<file path="config.mk">
export PLATFORM = ihp-sg13g2
export DESIGN_NAME = divider_seq
export DESIGN_NICKNAME = d
export VERILOG_FILES = /design/src/rtl/divider_seq.sv
export SDC_FILE = /design/constraint.sdc
export NUM_CORES = 1
export LEC_CHECK = 0
export BUFFER_PORTS_ARGS = -buffer_cell sg13g2_buf_2
export CAP_MARGIN = 10
export CORE_MARGIN = 20
export CORE_UTILIZATION = 30
export CTS_CLUSTER_DIAMETER = 120
export DETAILED_ROUTE_END_ITERATION = 6
export GPL_ROUTABILITY_DRIVEN = 0
export PLACE_DENSITY = 0.55
export SYNTH_ARGS = -nofsm -noshare
export SYNTH_HDL_FRONTEND = slang
export SYNTH_SLANG_ARGS = --single-unit
</file>
<file path="constraint.sdc">
create_clock -name clk -period 1.2 [get_ports clk]
set_input_delay 0.06 -clock clk [delete_from_list [all_inputs] [get_ports clk]]
set_output_delay 0.06 -clock clk [all_outputs]
set_load 0.01 [all_outputs]
</file>
<file path="src/rtl/divider_seq.sv">
// divider_seq: sequential restoring divider, DIVIDEND_W-bit dividend by
// DIVISOR_W-bit divisor, one quotient bit per clock, start/done handshake.
// Optional feature macro: DIV_ZERO_CHECK_EN (1-cycle divide-by-zero path
// with a registered div_by_zero flag). When undefined, a zero divisor runs
// through the normal algorithm and div_by_zero is tied low.
module divider_seq #(
  parameter int DIVIDEND_W = 8,
  parameter int DIVISOR_W  = 4
) (
  input  logic                  clk,
  input  logic                  rst,
  input  logic                  start,
  input  logic [DIVIDEND_W-1:0] dividend,
  input  logic [DIVISOR_W-1:0]  divisor,
  output logic [DIVIDEND_W-1:0] quotient,
  output logic [DIVISOR_W-1:0]  remainder,
  output logic                  busy,
  output logic                  done,
  output logic                  div_by_zero
);

  localparam int CNT_W = $clog2(DIVIDEND_W + 1);
  localparam logic [CNT_W-1:0] LAST_CNT = CNT_W'(DIVIDEND_W - 1);

  typedef enum logic [1:0] {
    IDLE = 2'd0,
    CALC = 2'd1,
    ZERO = 2'd2
  } state_t;

  state_t                state_r, state_nxt_s;
  logic [DIVIDEND_W-1:0] dvd_r, dvd_nxt_s;        // dividend, shifted MSB-first
  logic [DIVISOR_W-1:0]  dvs_r, dvs_nxt_s;        // captured divisor
  logic [DIVISOR_W-1:0]  rem_r, rem_nxt_s;        // partial remainder R
  logic [DIVIDEND_W-1:0] quo_r, quo_nxt_s;        // quotient being assembled
  logic [CNT_W-1:0]      cnt_r, cnt_nxt_s;        // CALC iteration counter
  logic [DIVIDEND_W-1:0] quotient_r, quotient_nxt_s;
  logic [DIVISOR_W-1:0]  remainder_r, remainder_nxt_s;
  logic                  busy_r, busy_nxt_s;
  logic                  done_r, done_nxt_s;

  // One restoring step: trial value, compare, and the two candidate remainders.
  logic [DIVISOR_W:0]    trial_s;
  logic                  fits_s;
  logic [DIVISOR_W-1:0]  diff_s;
  logic [DIVISOR_W-1:0]  rem_step_s;
  logic [DIVIDEND_W-1:0] quo_step_s;

  assign trial_s    = {rem_r, dvd_r[DIVIDEND_W-1]};
  assign fits_s     = (trial_s >= {1'b0, dvs_r});
  // Only the low bits of T - divisor survive: the difference is < divisor.
  assign diff_s     = trial_s[DIVISOR_W-1:0] - dvs_r;
  assign rem_step_s = fits_s ? diff_s : trial_s[DIVISOR_W-1:0];
  assign quo_step_s = {quo_r[DIVIDEND_W-2:0], fits_s};

`ifdef DIV_ZERO_CHECK_EN
  logic dbz_r, dbz_nxt_s;
`endif

  // State register with asynchronous abort on reset.
  always_ff @(posedge clk or posedge rst) begin
    if (rst) begin
      state_r <= IDLE;
    end else begin
      state_r <= state_nxt_s;
    end
  end

  // Datapath and registered output flops.
  always_ff @(posedge clk or posedge rst) begin
    if (rst) begin
      dvd_r       <= {DIVIDEND_W{1'b0}};
      dvs_r       <= {DIVISOR_W{1'b0}};
      rem_r       <= {DIVISOR_W{1'b0}};
      quo_r       <= {DIVIDEND_W{1'b0}};
      cnt_r       <= {CNT_W{1'b0}};
      quotient_r  <= {DIVIDEND_W{1'b0}};
      remainder_r <= {DIVISOR_W{1'b0}};
      busy_r      <= 1'b0;
      done_r      <= 1'b0;
`ifdef DIV_ZERO_CHECK_EN
      dbz_r       <= 1'b0;
`endif
    end else begin
      dvd_r       <= dvd_nxt_s;
      dvs_r       <= dvs_nxt_s;
      rem_r       <= rem_nxt_s;
      quo_r       <= quo_nxt_s;
      cnt_r       <= cnt_nxt_s;
      quotient_r  <= quotient_nxt_s;
      remainder_r <= remainder_nxt_s;
      busy_r      <= busy_nxt_s;
      done_r      <= done_nxt_s;
`ifdef DIV_ZERO_CHECK_EN
      dbz_r       <= dbz_nxt_s;
`endif
    end
  end

  // Next-state and next-register values for every state.
  always_comb begin
    state_nxt_s     = state_r;
    dvd_nxt_s       = dvd_r;
    dvs_nxt_s       = dvs_r;
    rem_nxt_s       = rem_r;
    quo_nxt_s       = quo_r;
    cnt_nxt_s       = cnt_r;
    quotient_nxt_s  = quotient_r;
    remainder_nxt_s = remainder_r;
    busy_nxt_s      = busy_r;
    done_nxt_s      = 1'b0;
`ifdef DIV_ZERO_CHECK_EN
    dbz_nxt_s       = dbz_r;
`endif

    case (state_r)
      IDLE: begin
        if (start) begin
          dvd_nxt_s  = dividend;
          dvs_nxt_s  = divisor;
          rem_nxt_s  = {DIVISOR_W{1'b0}};
          quo_nxt_s  = {DIVIDEND_W{1'b0}};
          cnt_nxt_s  = {CNT_W{1'b0}};
          busy_nxt_s = 1'b1;
`ifdef DIV_ZERO_CHECK_EN
          if (divisor == {DIVISOR_W{1'b0}}) begin
            state_nxt_s = ZERO;
          end else begin
            state_nxt_s = CALC;
          end
`else
          state_nxt_s = CALC;
`endif
        end else begin
          busy_nxt_s = 1'b0;
        end
      end

      CALC: begin
        dvd_nxt_s = {dvd_r[DIVIDEND_W-2:0], 1'b0};
        rem_nxt_s = rem_step_s;
        quo_nxt_s = quo_step_s;
        cnt_nxt_s = cnt_r + {{(CNT_W-1){1'b0}}, 1'b1};
        if (cnt_r == LAST_CNT) begin
          quotient_nxt_s  = quo_step_s;
          remainder_nxt_s = rem_step_s;
          done_nxt_s      = 1'b1;
          busy_nxt_s      = 1'b0;
          state_nxt_s     = IDLE;
`ifdef DIV_ZERO_CHECK_EN
          dbz_nxt_s       = 1'b0;
`endif
        end else begin
          busy_nxt_s = 1'b1;
        end
      end

`ifdef DIV_ZERO_CHECK_EN
      ZERO: begin
        quotient_nxt_s  = {DIVIDEND_W{1'b1}};
        remainder_nxt_s = dvd_r[DIVISOR_W-1:0];
        dbz_nxt_s       = 1'b1;
        done_nxt_s      = 1'b1;
        busy_nxt_s      = 1'b0;
        state_nxt_s     = IDLE;
      end
`endif

      default: begin
        busy_nxt_s  = 1'b0;
        state_nxt_s = IDLE;
      end
    endcase
  end

  assign quotient  = quotient_r;
  assign remainder = remainder_r;
  assign busy      = busy_r;
  assign done      = done_r;
`ifdef DIV_ZERO_CHECK_EN
  assign div_by_zero = dbz_r;
`else
  assign div_by_zero = 1'b0;
`endif

endmodule

</file>
# Word level (Yosys, flattened, before mapping)
# Cells that the tools add are included.
[word_totals]
ff_bits = 43
latchBits = 0
ram_bits = 0
mem_bits_ro = 0
inputBits = 15
word_cells = 39
n_memories = 0
[op_classes]
add_sub_neg = 2
multipliers = 0
div_mod_pow = 0
n_lt_le_gt_ge = 1
n_eq_ne = 4
shifts = 0
mux = 16
bitwise = 0
reduce_logical = 6
[ops]
columns = ["cell", "n"]
rows = [
  ["$pmux 4 s2", 2],
  ["$pmux 8 s2", 1],
  ["$pmux 7 s2", 1],
  ["$mux 4", 2],
  ["$mux 8", 1],
  ["$reduce_and 2->1", 4],
  ["$mux 7", 1],
  ["$ge 5x4->1", 1],
  ["$add 4x1->4 const B", 1],
  ["$eq 4x3->1 const B", 1],
  ["$mux 1", 4],
  ["$mux 2", 2],
  ["$ne 2x2->1 const B", 2],
  ["$pmux 2 s2", 1],
  ["$sub 4x4->4", 1],
  ["$eq 2x1->1 const B", 1],
  ["$logic_not 2->1", 1],
  ["$pmux 1 s2", 1],
  ["$reduce_bool 2->1", 1],
]

# Logic depth before layout (Yosys ltp)
# Gate-level depths: netlist of the first run.
[depth]
ltp_word = 3
ltp_mapped = 9
ltp_nobuf = 6

# Worst setup path after synthesis of the first run
# No wires, ideal clock.
[synth_timing]
path_kind = "reg-to-reg"
start = "reg dvs_r[1]"
end = "reg rem_r[0]"
setup_ns = 0.121
arrival_time_ns = 0.861
t_required_ns = 1.079
slack_ns = 0.218
stages_incl_launch_ff = 7
n_path_buf = 1
period_less_slack_ns = 0.982
path_cell_list = "dfrbpq_1 nand2b_2 a21o_1 a221oi_1 buf_2 nand4_1 nand3_1"
[synth_via]
elab_chain_cells = 3
[synth_rtl]
columns = ["item", "line_no", "text"]
rows = [
  ["start: declaration", "33", "logic [DIVISOR_W-1:0] dvs_r, dvs_nxt_s;"],
  ["start signal: assignment", "73", "dvs_r <= {DIVISOR_W{1'b0}};"],
  ["start signal: assignment", "86", "dvs_r <= dvs_nxt_s;"],
  ["$ge 5x4->1", "50", "assign fits_s = (trial_s >= {1'b0, dvs_r});"],
  ["$mux 4", "53", "assign rem_step_s = fits_s ? diff_s : trial_s[DIVISOR_W-1:0];"],
  ["$pmux 4 s2", "116", "case (state_r)"],
  ["end signal: assignment", "74", "rem_r <= {DIVISOR_W{1'b0}};"],
  ["end signal: assignment", "87", "rem_r <= rem_nxt_s;"],
  ["end: declaration", "34", "logic [DIVISOR_W-1:0] rem_r, rem_nxt_s;"],
]
# No other way between the ends.
# A chain may end at the register's enable or synchronous reset.

# Worst setup path after layout of the first run
[layout_timing]
start = "reg dvs_r[1]"
end = "reg remainder_r[1] (netlist: remainder[1])"
[layout_via]
elab_chain_cells = 2
word_cells_on_any_way = 3
classes_between = "add/sub: 1; order compare: 1; mux: 1"
[layout_rtl]
columns = ["item", "line_no", "text"]
rows = [
  ["$sub 4x4->4 / $ge 5x4->1 (equally long branches)", "52, 50", ""],
  ["$mux 4 *", "53", ""],
  ["end signal: assignment", "78", "remainder_r <= {DIVISOR_W{1'b0}};"],
  ["end signal: assignment", "91", "remainder_r <= remainder_nxt_s;"],
  ["end: declaration", "38", "logic [DIVISOR_W-1:0] remainder_r, remainder_nxt_s;"],
]
# Mark *: on every way between the ends. The rest lies on a longest branch, timed or not.

==> impl_metrics.env, run 1 <==
export IMPL_ys_seq_elements=42
export IMPL_max_freq_mhz=896.3
export IMPL_first_global_vias=1745
export IMPL_seqCellArea_mm2=0.002058
export IMPL_cp_max_fo=4
export IMPL_die_w_um=152.0
export IMPL_drv_fanout=0
export IMPL_wl_metal3_um=3098
export IMPL_layout_common_cells="dfrbpq_1, buf_2, nand2_1"
export IMPL_skew_ns=0.003570
export IMPL_post_route_min_period_ns=1.116
export IMPL_pwr_share_comb=0.323
export IMPL_final_antenna_net_count=0
export IMPL_wl_metal2_um=3244
export IMPL_seq_area_frac_synth=0.5465
export IMPL_grt_max_degree=9
export IMPL_fin_setup_tns_ns=0
export IMPL_fp_dieH_um=152.0
export IMPL_cts_max_path_buffers=2
export IMPL_drt_iter0_drc=78
export IMPL_cts_root_buf="buf_4"
export IMPL_cts_clk_slew_worst_paths_ns=0.05
export IMPL_rsz0062_at_grt="false"
export IMPL_p_sw_mw=1.451
export IMPL_pre_cts_ws_ns=0.07401
export IMPL_p_int_mw=3.886
export IMPL_tightest_slew_ns=0.2885
export IMPL_synth_area_mm2=0.003765
export IMPL_vias=1624
export IMPL_final_common_cell="dfrbpq_1"
export IMPL_timing_final_ws_setup_ns=0.08432
export IMPL_grt_overflow=0
export IMPL_insertion_delay_ns=0.22
export IMPL_diodes=0
export IMPL_drc=0
export IMPL_slew_violations=0
export IMPL_p_leak_nw=487.8
export IMPL_cts_sinks=42
export IMPL_finalSetupViolCount=0
export IMPL_port_buffer_count=28
export IMPL_coreArea_mm2=0.01184
export IMPL_fin_total_pwr_mw=5.338
export IMPL_fin_nets=289
export IMPL_p_seq_frac=0.563
export IMPL_period_share=0.9297
export IMPL_top_layer="Metal4"
export IMPL_synth_net_count=232
export IMPL_tritoncts="built"
export IMPL_vdd_ir_drop_max_v=0.01278
export IMPL_hold_viol=0
export IMPL_yosysWarnings=1
export IMPL_grt_pass1_wl_um=10360
export IMPL_hold_path_class="input pin to flip-flop"
export IMPL_hold_ws_ns=0.02631
export IMPL_drt_total_wl_um=6447
export IMPL_numCtsBuffers=9
export IMPL_critical_path_class="flip-flop to flip-flop"
export IMPL_ys_flop_type="dfrbpq_1"
export IMPL_swShare=0.2719
export IMPL_drive_gt1_frac=0.1691
export IMPL_drt_pass1_iterations=4
export IMPL_power_density_mw_per_mm2=1237
export IMPL_max_slew_margin=0.8849
export IMPL_maxCapViolations=0
export IMPL_worstPathArrival_ns=1.22
export IMPL_critPathLaunchType="flip-flop"
export IMPL_grtUsageTotal=0.03975
export IMPL_place_hpwl_um=4929
export IMPL_dieArea_mm2=0.02311
export IMPL_vias_per_cell=5.842
export IMPL_post_drt_wl_per_cell_um=23.19
export IMPL_fill_cells=769
export IMPL_antenna_found_initial=0
export IMPL_worstSetupEndpointType="flip-flop"
export IMPL_synthDistinctLibCells=31
export IMPL_htreeDepth=3
export IMPL_num_tap_cells=0
export IMPL_io_pins=30
export IMPL_multi_input_comb_area_mm2=0.001497
export IMPL_floorplan_initialDensity=0.3181
export IMPL_synthCells=217
export IMPL_critPathRequiredTime_ns=1.31
export IMPL_area_delta_synth_final_pct=14.60
export IMPL_clkPwrFrac=0.114
export IMPL_status="finished, final reports clean"
export IMPL_routed_wl_metal4_um=104
export IMPL_row_count=28
export IMPL_syn_area_per_cell_um2=17.35
per-stage QoR:
| step | util | cells | cell area, um^2 |
|---|---|---|---|
| 2_1_floorplan | - | 217 | 3765 |
| 3_3_place_gp | 0.3464 | 260 | 4101 |
| 3_5_place_dp | 0.3464 | 260 | 4101 |
| 4_1_cts | 0.3630 | 277 | 4297 |
| 5_1_grt | 0.3645 | 278 | 4315 |
| 6_report | 0.3645 | 278 | 4315 |
cell usage after synthesis (3+ instances only):
| master | number | area (um^2) |
|---|---|---|
| dfrbpq_1 | 42 | 2058 |
| nand2_1 | 29 | 210.5 |
| o21ai_1 | 23 | 208.7 |
| a21oi_1 | 15 | 136.1 |
| mux2_1 | 13 | 235.9 |
| nor2b_1 | 11 | 99.79 |
| nand3_1 | 10 | 90.72 |
| nor2_1 | 10 | 72.58 |
| inv_1 | 9 | 48.99 |
| buf_1 | 8 | 58.06 |
| nand2b_1 | 6 | 54.43 |
| nor3_1 | 5 | 45.36 |
| a221oi_1 | 4 | 58.06 |
| a21o_1 | 3 | 38.10 |
| buf_2 | 3 | 27.22 |
| nand3b_1 | 3 | 38.10 |
| nand4_1 | 3 | 32.66 |
| nor2b_2 | 3 | 38.10 |
per-layer routing:
layer,track usage,vias to the layer above
Metal1,-,887
Metal2,0.09261,717
Metal3,0.06838,20
Metal4,0.0005899,0
Metal5,0,-
cells by family (layout without fill, tap and decap cells):
group / Yosys count / count (layout) / share of synthesized area
buf+inv: 24 / 85 / 0.05398
flops: 42 / 42 / 0.5465
compound gates: 47 / 47 / 0.1229
other cells: 1 / 1 / 0.001928
mux: 13 / 13 / 0.06265
simple gates: 88 / 88 / 0.2043
xor+xnor: 2 / 2 / 0.007711
state kept, by name, indices dropped and copies added, names as in the netlist:
register / cells
dvd_r: 8
quotient: 8
quo_r: 7
cnt_r: 4
dvs_r: 4
rem_r: 4
remainder: 4
busy: 1
done: 1
state_r: 1
area by class of cell:
cell class	instances	share of cell area
inverter	10	0.01304
sequential	42	0.4769
timing repair buffer	60	0.1236
multi-input combinational	150	0.3469
tie	1	0.001682
clock buffer	9	0.03028
clock inverter	6	0.007569
worst max-delay path, cell delays in order, from the launching register on:
cell and delay [ns]:
dfrbpq_1 0.20, nand2b_2 0.14, a21o_1 0.15, a221oi_1 0.18, buf_1 0.14, nand4_1 0.13, nand3_1 0.05
worst paths after layout:
check	slack, ns	cells past startpoint	end	startpoint
setup / recovery	0.08	6	remainder[1]	dvs_r[1]
hold / removal	0.03	2	dvs_r[2]	divisor[2]
setup reg to reg	0.08	6	remainder[1]	dvs_r[1]
hold reg to reg	0.29	2	dvd_r[4]	dvd_r[3]
max in group asynchronous	0.74	3	rem_r[2]	rst
min in group asynchronous	0.30	3	remainder[0]	rst
what timing repair did:
item / in CTS / in global routing
gates resized for setup: 0 / 1
hold buffers: 2 / 1
endpoints found under the hold margin: 2 / 1
setup buffers: 0 / 0
endpoints found under the setup margin: 0 / 3
power groups by stage:
stage / Sequential, mW / Combinational (mW) / Clock, mW
finish: 3.01 / 1.72 / 0.609
global route: 3.06 / 1.93 / 0.691
CTS: 3.02 / 1.74 / 0.633
detailed placement: 3.04 / 1.73 / 0
global placement: 3.03 / 1.72 / 0
floorplan: 3.02 / 1.25 / 0
No activity file was read; power rests on OpenSTA's default activity.
==> run 2, diff against run 1 <==
--- a/config.mk
+++ b/config.mk
@@ -5,9 +5,10 @@
 export SDC_FILE = /design/constraint.sdc
 export NUM_CORES = 1
 export LEC_CHECK = 0
+export ABC_AREA = 1
 export BUFFER_PORTS_ARGS = -buffer_cell sg13g2_buf_2
 export CAP_MARGIN = 10
-export CORE_MARGIN = 20
+export CORE_MARGIN = 25
 export CORE_UTILIZATION = 30
 export CTS_CLUSTER_DIAMETER = 120
 export DETAILED_ROUTE_END_ITERATION = 6
==> run 2 against run 1 <==
Critical endpoint is now rem_r[2]; first-iteration DRC count is 2.6% lower; area after synthesis is 10% lower; synthesized cell count is 7.8% lower; critical path type unchanged; highest routed layer unchanged.
==> impl_metrics.env, run 2 <==
export IMPL_grtUsageTotal=0.03445
export IMPL_vdd_ir_drop_max_v=0.009148
export IMPL_critPathLaunch="dvs_r[0]"
export IMPL_floorplan_initialDensity=0.3136
export IMPL_critical_path_class="flip-flop to flip-flop"
export IMPL_grt_max_degree=9
export IMPL_hold_viol=0
export IMPL_area_delta_synth_final_pct=16.05
export IMPL_post_route_min_period_ns=1.059
export IMPL_max_freq_mhz=944.5
export IMPL_ys_flop_type="dfrbpq_1"
export IMPL_place_hpwl_um=4371
export IMPL_finalSetupViolCount=0
export IMPL_tritoncts="built"
export IMPL_synthCells=200
export IMPL_grt_overflow=0
export IMPL_diodes=0
export IMPL_first_global_vias=1568
export IMPL_rsz0062_at_grt="false"
export IMPL_final_antenna_net_count=0
export IMPL_synth_area_mm2=0.003380
export IMPL_cts_max_path_buffers=2
export IMPL_drt_iter0_drc=76
export IMPL_port_buffer_count=28
export IMPL_numCtsBuffers=9
export IMPL_tightest_slew_ns=0.2157
export IMPL_drc=0
export IMPL_worstReg2RegStart="dvs_r[0]"
export IMPL_antenna_found_initial=0
export IMPL_placed_area_mm2=0.003694
export IMPL_synth_largest_area_cell="dfrbpq_1"
export IMPL_status="finished, final reports clean"
export IMPL_max_slew_margin=0.9140
export IMPL_fin_total_pwr_mw=4.870
export IMPL_fin_nets=269
export IMPL_critPathRequiredTime_ns=1.32
export IMPL_die_w_um=156.2
export IMPL_cts_root_buf="buf_4"
export IMPL_grt_pass1_wl_um=9136
export IMPL_row_count=27
export IMPL_htreeDepth=3
export IMPL_seq_area_frac_synth=0.6087
export IMPL_critPathLaunchType="flip-flop"
export IMPL_layout_common_cells="nand2_1, dfrbpq_1, buf_2"
export IMPL_coreArea_mm2=0.01078
export IMPL_pre_cts_ws_ns=0.1399
export IMPL_fp_dieH_um=156.2
export IMPL_cts_clk_slew_worst_paths_ns=0.04
export IMPL_hold_path_class="input pin to flip-flop"
export IMPL_insertion_delay_ns=0.24
export IMPL_p_leak_nw=441.9
export IMPL_maxCapViolations=0
export IMPL_timing_final_ws_setup_ns=0.1413
export IMPL_vias_per_cell=5.403
export IMPL_cts_sinks=42
export IMPL_syn_area_per_cell_um2=16.90
export IMPL_final_common_cell="nand2_1"
export IMPL_drive_gt1_frac=0.2016
export IMPL_fin_setup_tns_ns=0
export IMPL_worstHoldStart="dividend[1]"
export IMPL_postCtsSetupBuffers=0
export IMPL_synthTopCellsByArea="dfrbpq_1, nand2_1, nand3_1, a21oi_1, nor2_1"
export IMPL_synth_top_area_share=0.6087
export IMPL_drt_pass1_iterations=4
export IMPL_skew_ns=0.006790
export IMPL_dieArea_mm2=0.02438
export IMPL_vias=1394
export IMPL_synthDistinctLibCells=20
export IMPL_worstPathArrival_ns=1.18
export IMPL_num_tap_cells=0
export IMPL_reg2reg_slack_ns=0.14
export IMPL_io_pins=30
export IMPL_hold_ws_ns=0.007240
export IMPL_finalInstanceArea_mm2=0.003923
export IMPL_ys_seq_elements=42
export IMPL_synth_net_count=215
export IMPL_drt_total_wl_um=5767
export IMPL_slew_violations=0
export IMPL_cp_max_fo=6
export IMPL_post_drt_wl_per_cell_um=22.35
export IMPL_synth_common_cells="nand2_1, dfrbpq_1, inv_1"
export IMPL_period_share=0.8823
export IMPL_synth_most_common_cell="nand2_1"
export IMPL_power_density_mw_per_mm2=1241
export IMPL_drv_fanout=0
export IMPL_yosysWarnings=1
export IMPL_worstSetupEndpointType="flip-flop"
run 2: logic make-up after synthesis:
family,share of synthesized area
AO/OA/AOI/OAI,0.07352
XOR/XNOR,0.01718
buffers and inverters,0.06710
flip-flops,0.6087
multiplexers,0.005368
other,0.002147
AND/OR/NAND/NOR,0.2260
run 2: timing repair:
| action | in CTS | in global routing |
|---|---|---|
| hold buffers | 3 | 1 |
| gates resized for setup | 0 | 0 |
| hold endpoints to repair | 3 | 1 |
run 2: worst paths after layout:
check,depth (start not counted),end
max in group asynchronous,4,quotient[6]
min in group asynchronous,2,cnt_r[2]
worst max register to register,11,rem_r[2]
worst min-delay path,3,dvd_r[1]
worst min register to register,2,quo_r[3]
worst max-delay path,11,rem_r[2]
run 2: final cells by class:
| class | count | area (um^2) |
|---|---|---|
| flip-flops and latches | 42 | 2058 |
| fillers | 715 | 6855 |
| repair buffers | 51 | 486.3 |
| inverters | 21 | 119.8 |
| clock buffers | 9 | 130.6 |
| multi-input cells | 128 | 1089 |
| clock inverters | 6 | 32.66 |
| tie cells | 1 | 7.258 |
run 2: power by group:
part | internal (mW) | switching (mW) | total, mW
clock network | 0.290 | 0.330 | 0.621
registers | 2.73 | 0.202 | 2.93
logic | 0.572 | 0.746 | 1.32
run 2: routing by layer:
metal | global-route usage | share of wire | vias up | wire, um
Metal4 | 0 | 0.0031 | 0 | 18
Metal2 | 0.08541 | 0.53 | 606 | 3077
Metal5 | 0 | 0 | - | 0
Metal3 | 0.05565 | 0.46 | 9 | 2671
Metal1 | - | - | 779 | -
run 2: through the flow:
stage | instances | util
finish | 258 | 0.3640
global route | 258 | 0.3640
CTS | 257 | 0.3625
detailed placement | 239 | 0.3428
global placement | 239 | 0.3428
floorplan | 200 | -
run 2: critical path, stage by stage (launching register included):
cell and delay, ns:
dfrbpq_1 0.21, inv_2 0.04, nor2_2 0.07, o21ai_1 0.10, nand2_1 0.06, nand2_2 0.08
nand2_2 0.04, nand2_2 0.11, inv_2 0.07, nand2b_1 0.08, nand3_1 0.05, nand2_1 0.05
==> run 3, diff against run 2 <==
--- a/config.mk
+++ b/config.mk
@@ -6,14 +6,16 @@
 export NUM_CORES = 1
 export LEC_CHECK = 0
 export ABC_AREA = 1
+export ABC_CLOCK_PERIOD_IN_PS = 1200
 export BUFFER_PORTS_ARGS = -buffer_cell sg13g2_buf_2
 export CAP_MARGIN = 10
 export CORE_MARGIN = 25
-export CORE_UTILIZATION = 30
+export CORE_UTILIZATION = 46
 export CTS_CLUSTER_DIAMETER = 120
 export DETAILED_ROUTE_END_ITERATION = 6
 export GPL_ROUTABILITY_DRIVEN = 0
-export PLACE_DENSITY = 0.55
+export HOLD_SLACK_MARGIN = 0.15
+export PLACE_DENSITY = 0.75
 export SYNTH_ARGS = -nofsm -noshare
 export SYNTH_HDL_FRONTEND = slang
 export SYNTH_SLANG_ARGS = --single-unit
==> run 3 against run 2 <==
Register-to-register slack got worse by 0.04 ns; sequential power barely moved; power grew 0.80%; final cell count increased by 2.3%.
==> impl_metrics.env, run 3 (same netlist as run 2, synthesis figures left out) <==
export IMPL_slew_violations=0
export IMPL_clkPwrFrac=0.123
export IMPL_cts_max_path_buffers=2
export IMPL_grtUsageTotal=0.04678
export IMPL_vdd_ir_drop_max_v=0.005791
export IMPL_grt_max_degree=9
export IMPL_cts_clk_slew_worst_paths_ns=0.05
export IMPL_numCtsBuffers=9
export IMPL_drt_iter0_drc=103
export IMPL_place_hpwl_um=4403
export IMPL_drv_fanout=0
export IMPL_area_delta_synth_final_pct=20.34
export IMPL_cts_sinks=42
export IMPL_skew_ns=0.004809
export IMPL_coreArea_mm2=0.007065
export IMPL_vias=1443
export IMPL_fp_dieH_um=135.7
export IMPL_num_tap_cells=0
export IMPL_post_drt_wl_per_cell_um=22.13
export IMPL_fin_nets=275
export IMPL_drt_pass1_iterations=4
export IMPL_drive_gt1_frac=0.2159
export IMPL_worstSetupEndpointType="flip-flop"
export IMPL_status="finished, final reports clean"
export IMPL_pwr_share_comb=0.277
export IMPL_fill_cells=399
export IMPL_max_slew_margin=0.9041
export IMPL_cts_root_buf="buf_4"
export IMPL_critPathLaunchType="flip-flop"
export IMPL_period_share=0.9126
export IMPL_htreeDepth=3
export IMPL_p_sw_mw=1.283
export IMPL_row_count=22
export IMPL_timing_final_ws_setup_ns=0.1049
export IMPL_tritoncts="built"
export IMPL_p_int_mw=3.625
export IMPL_worstPathArrival_ns=1.19
export IMPL_p_leak_nw=208.2
export IMPL_fin_cells=264
export IMPL_fin_total_pwr_mw=4.909
export IMPL_maxCapViolations=0
export IMPL_cp_max_fo=8
export IMPL_seqCellArea_mm2=0.002058
export IMPL_critical_path_class="flip-flop to flip-flop"
export IMPL_max_freq_mhz=913.2
export IMPL_vias_per_cell=5.466
export IMPL_port_buffer_count=28
export IMPL_first_global_vias=1563
export IMPL_floorplan_initialDensity=0.4784
export IMPL_rsz0062_at_grt="false"
export IMPL_finalSetupViolCount=0
export IMPL_drc=0
export IMPL_p_seq_frac=0.600
export IMPL_tightest_slew_ns=0.2405
export IMPL_hold_path_class="flip-flop to flip-flop"
export IMPL_pre_cts_ws_ns=0.09755
export IMPL_dieArea_mm2=0.01842
export IMPL_diodes=0
export IMPL_power_density_mw_per_mm2=1207
export IMPL_post_route_min_period_ns=1.095
export IMPL_antenna_found_initial=0
export IMPL_hold_viol=0
export IMPL_swShare=0.2614
export IMPL_grt_overflow=0
export IMPL_die_w_um=135.7
export IMPL_final_common_cell="nand2_1"
export IMPL_placed_cells=235
export IMPL_insertion_delay_ns=0.23
export IMPL_drt_total_wl_um=5843
export IMPL_multi_input_comb_area_mm2=0.001092
export IMPL_critPathRequiredTime_ns=1.30
export IMPL_io_pins=30
export IMPL_fin_setup_tns_ns=0
export IMPL_fin_util=0.5758
export IMPL_final_antenna_net_count=0
export IMPL_layout_common_cells="nand2_1, dfrbpq_1, buf_2"
export IMPL_grt_pass1_wl_um=9352
==> run 3: changes by cell type in the layout (fill, tap and decap cells not counted) <==
cell           change
buf_1              -8
dlygate4sd3_1     +10
buf_2              +4
nor2_2             +1
nor2_1             -1
==> run 3: area by class of cell <==
class | count | area share
repair buffers | 57 | 0.1543
flip-flops and latches | 42 | 0.5058
inverters | 21 | 0.02944
clock inverters | 6 | 0.008029
multi-input cells | 128 | 0.2685
tie cells | 1 | 0.001784
clock buffers | 9 | 0.03211
==> run 3: final timing paths <==
kind                             from          end  slack, ns  depth (start not counted)
hold / removal               quo_r[4]     quo_r[4]       0.29                          2
setup / recovery           state_r[0]  quotient[5]       0.10                          7
max in group asynchronous         rst     dvs_r[2]       0.29                          5
hold reg to reg              quo_r[4]     quo_r[4]       0.29                          2
min in group asynchronous         rst     dvd_r[0]       0.52                          3
setup reg to reg           state_r[0]  quotient[5]       0.10                          7
==> run 3: per-stage QoR <==
| step | cell area [um^2] | hold WS (ns) |
|---|---|---|
| 6_report | 4068 | 0.2946 |
| 5_1_grt | 4068 | 0.3131 |
| 4_1_cts | 4064 | 0.2951 |
| 3_5_place_dp | 3672 | 0.2453 |
| 3_3_place_gp | 3672 | 0.2349 |
| 2_1_floorplan | 3380 | 0.1703 |
==> run 3: what timing repair did <==
action	CTS	global route
gates resized for setup	0	1
hold endpoints to repair	17	0
endpoints found under the setup margin	0	2
hold buffers	14	0
setup buffers	0	0
==> run 3: power groups by stage <==
stage / clock, mW / sequential [mW] / combinational (mW)
2_1_floorplan: 0 / 2.96 / 0.929
3_3_place_gp: 0 / 2.95 / 1.31
3_5_place_dp: 0 / 2.97 / 1.33
4_1_cts: 0.625 / 2.95 / 1.37
5_1_grt: 0.682 / 2.99 / 1.55
6_report: 0.606 / 2.94 / 1.36
==> run 3: critical path: stages (launching register included) <==
cell and delay [ns]:
dfrbpq_1 0.23, and3_2 0.19, nand2_2 0.07, nor2_2 0.12, buf_4 0.15, buf_8 0.09
nor2_1 0.03, a21oi_1 0.09
==> run 3: routing by layer <==
metal	up-vias	share of wire	track usage	wire, um
Metal5	-	0	0	0
Metal4	0	0.015	0	87
Metal3	21	0.45	0.07359	2603
Metal2	634	0.54	0.1185	3152
Metal1	788	-	-	-
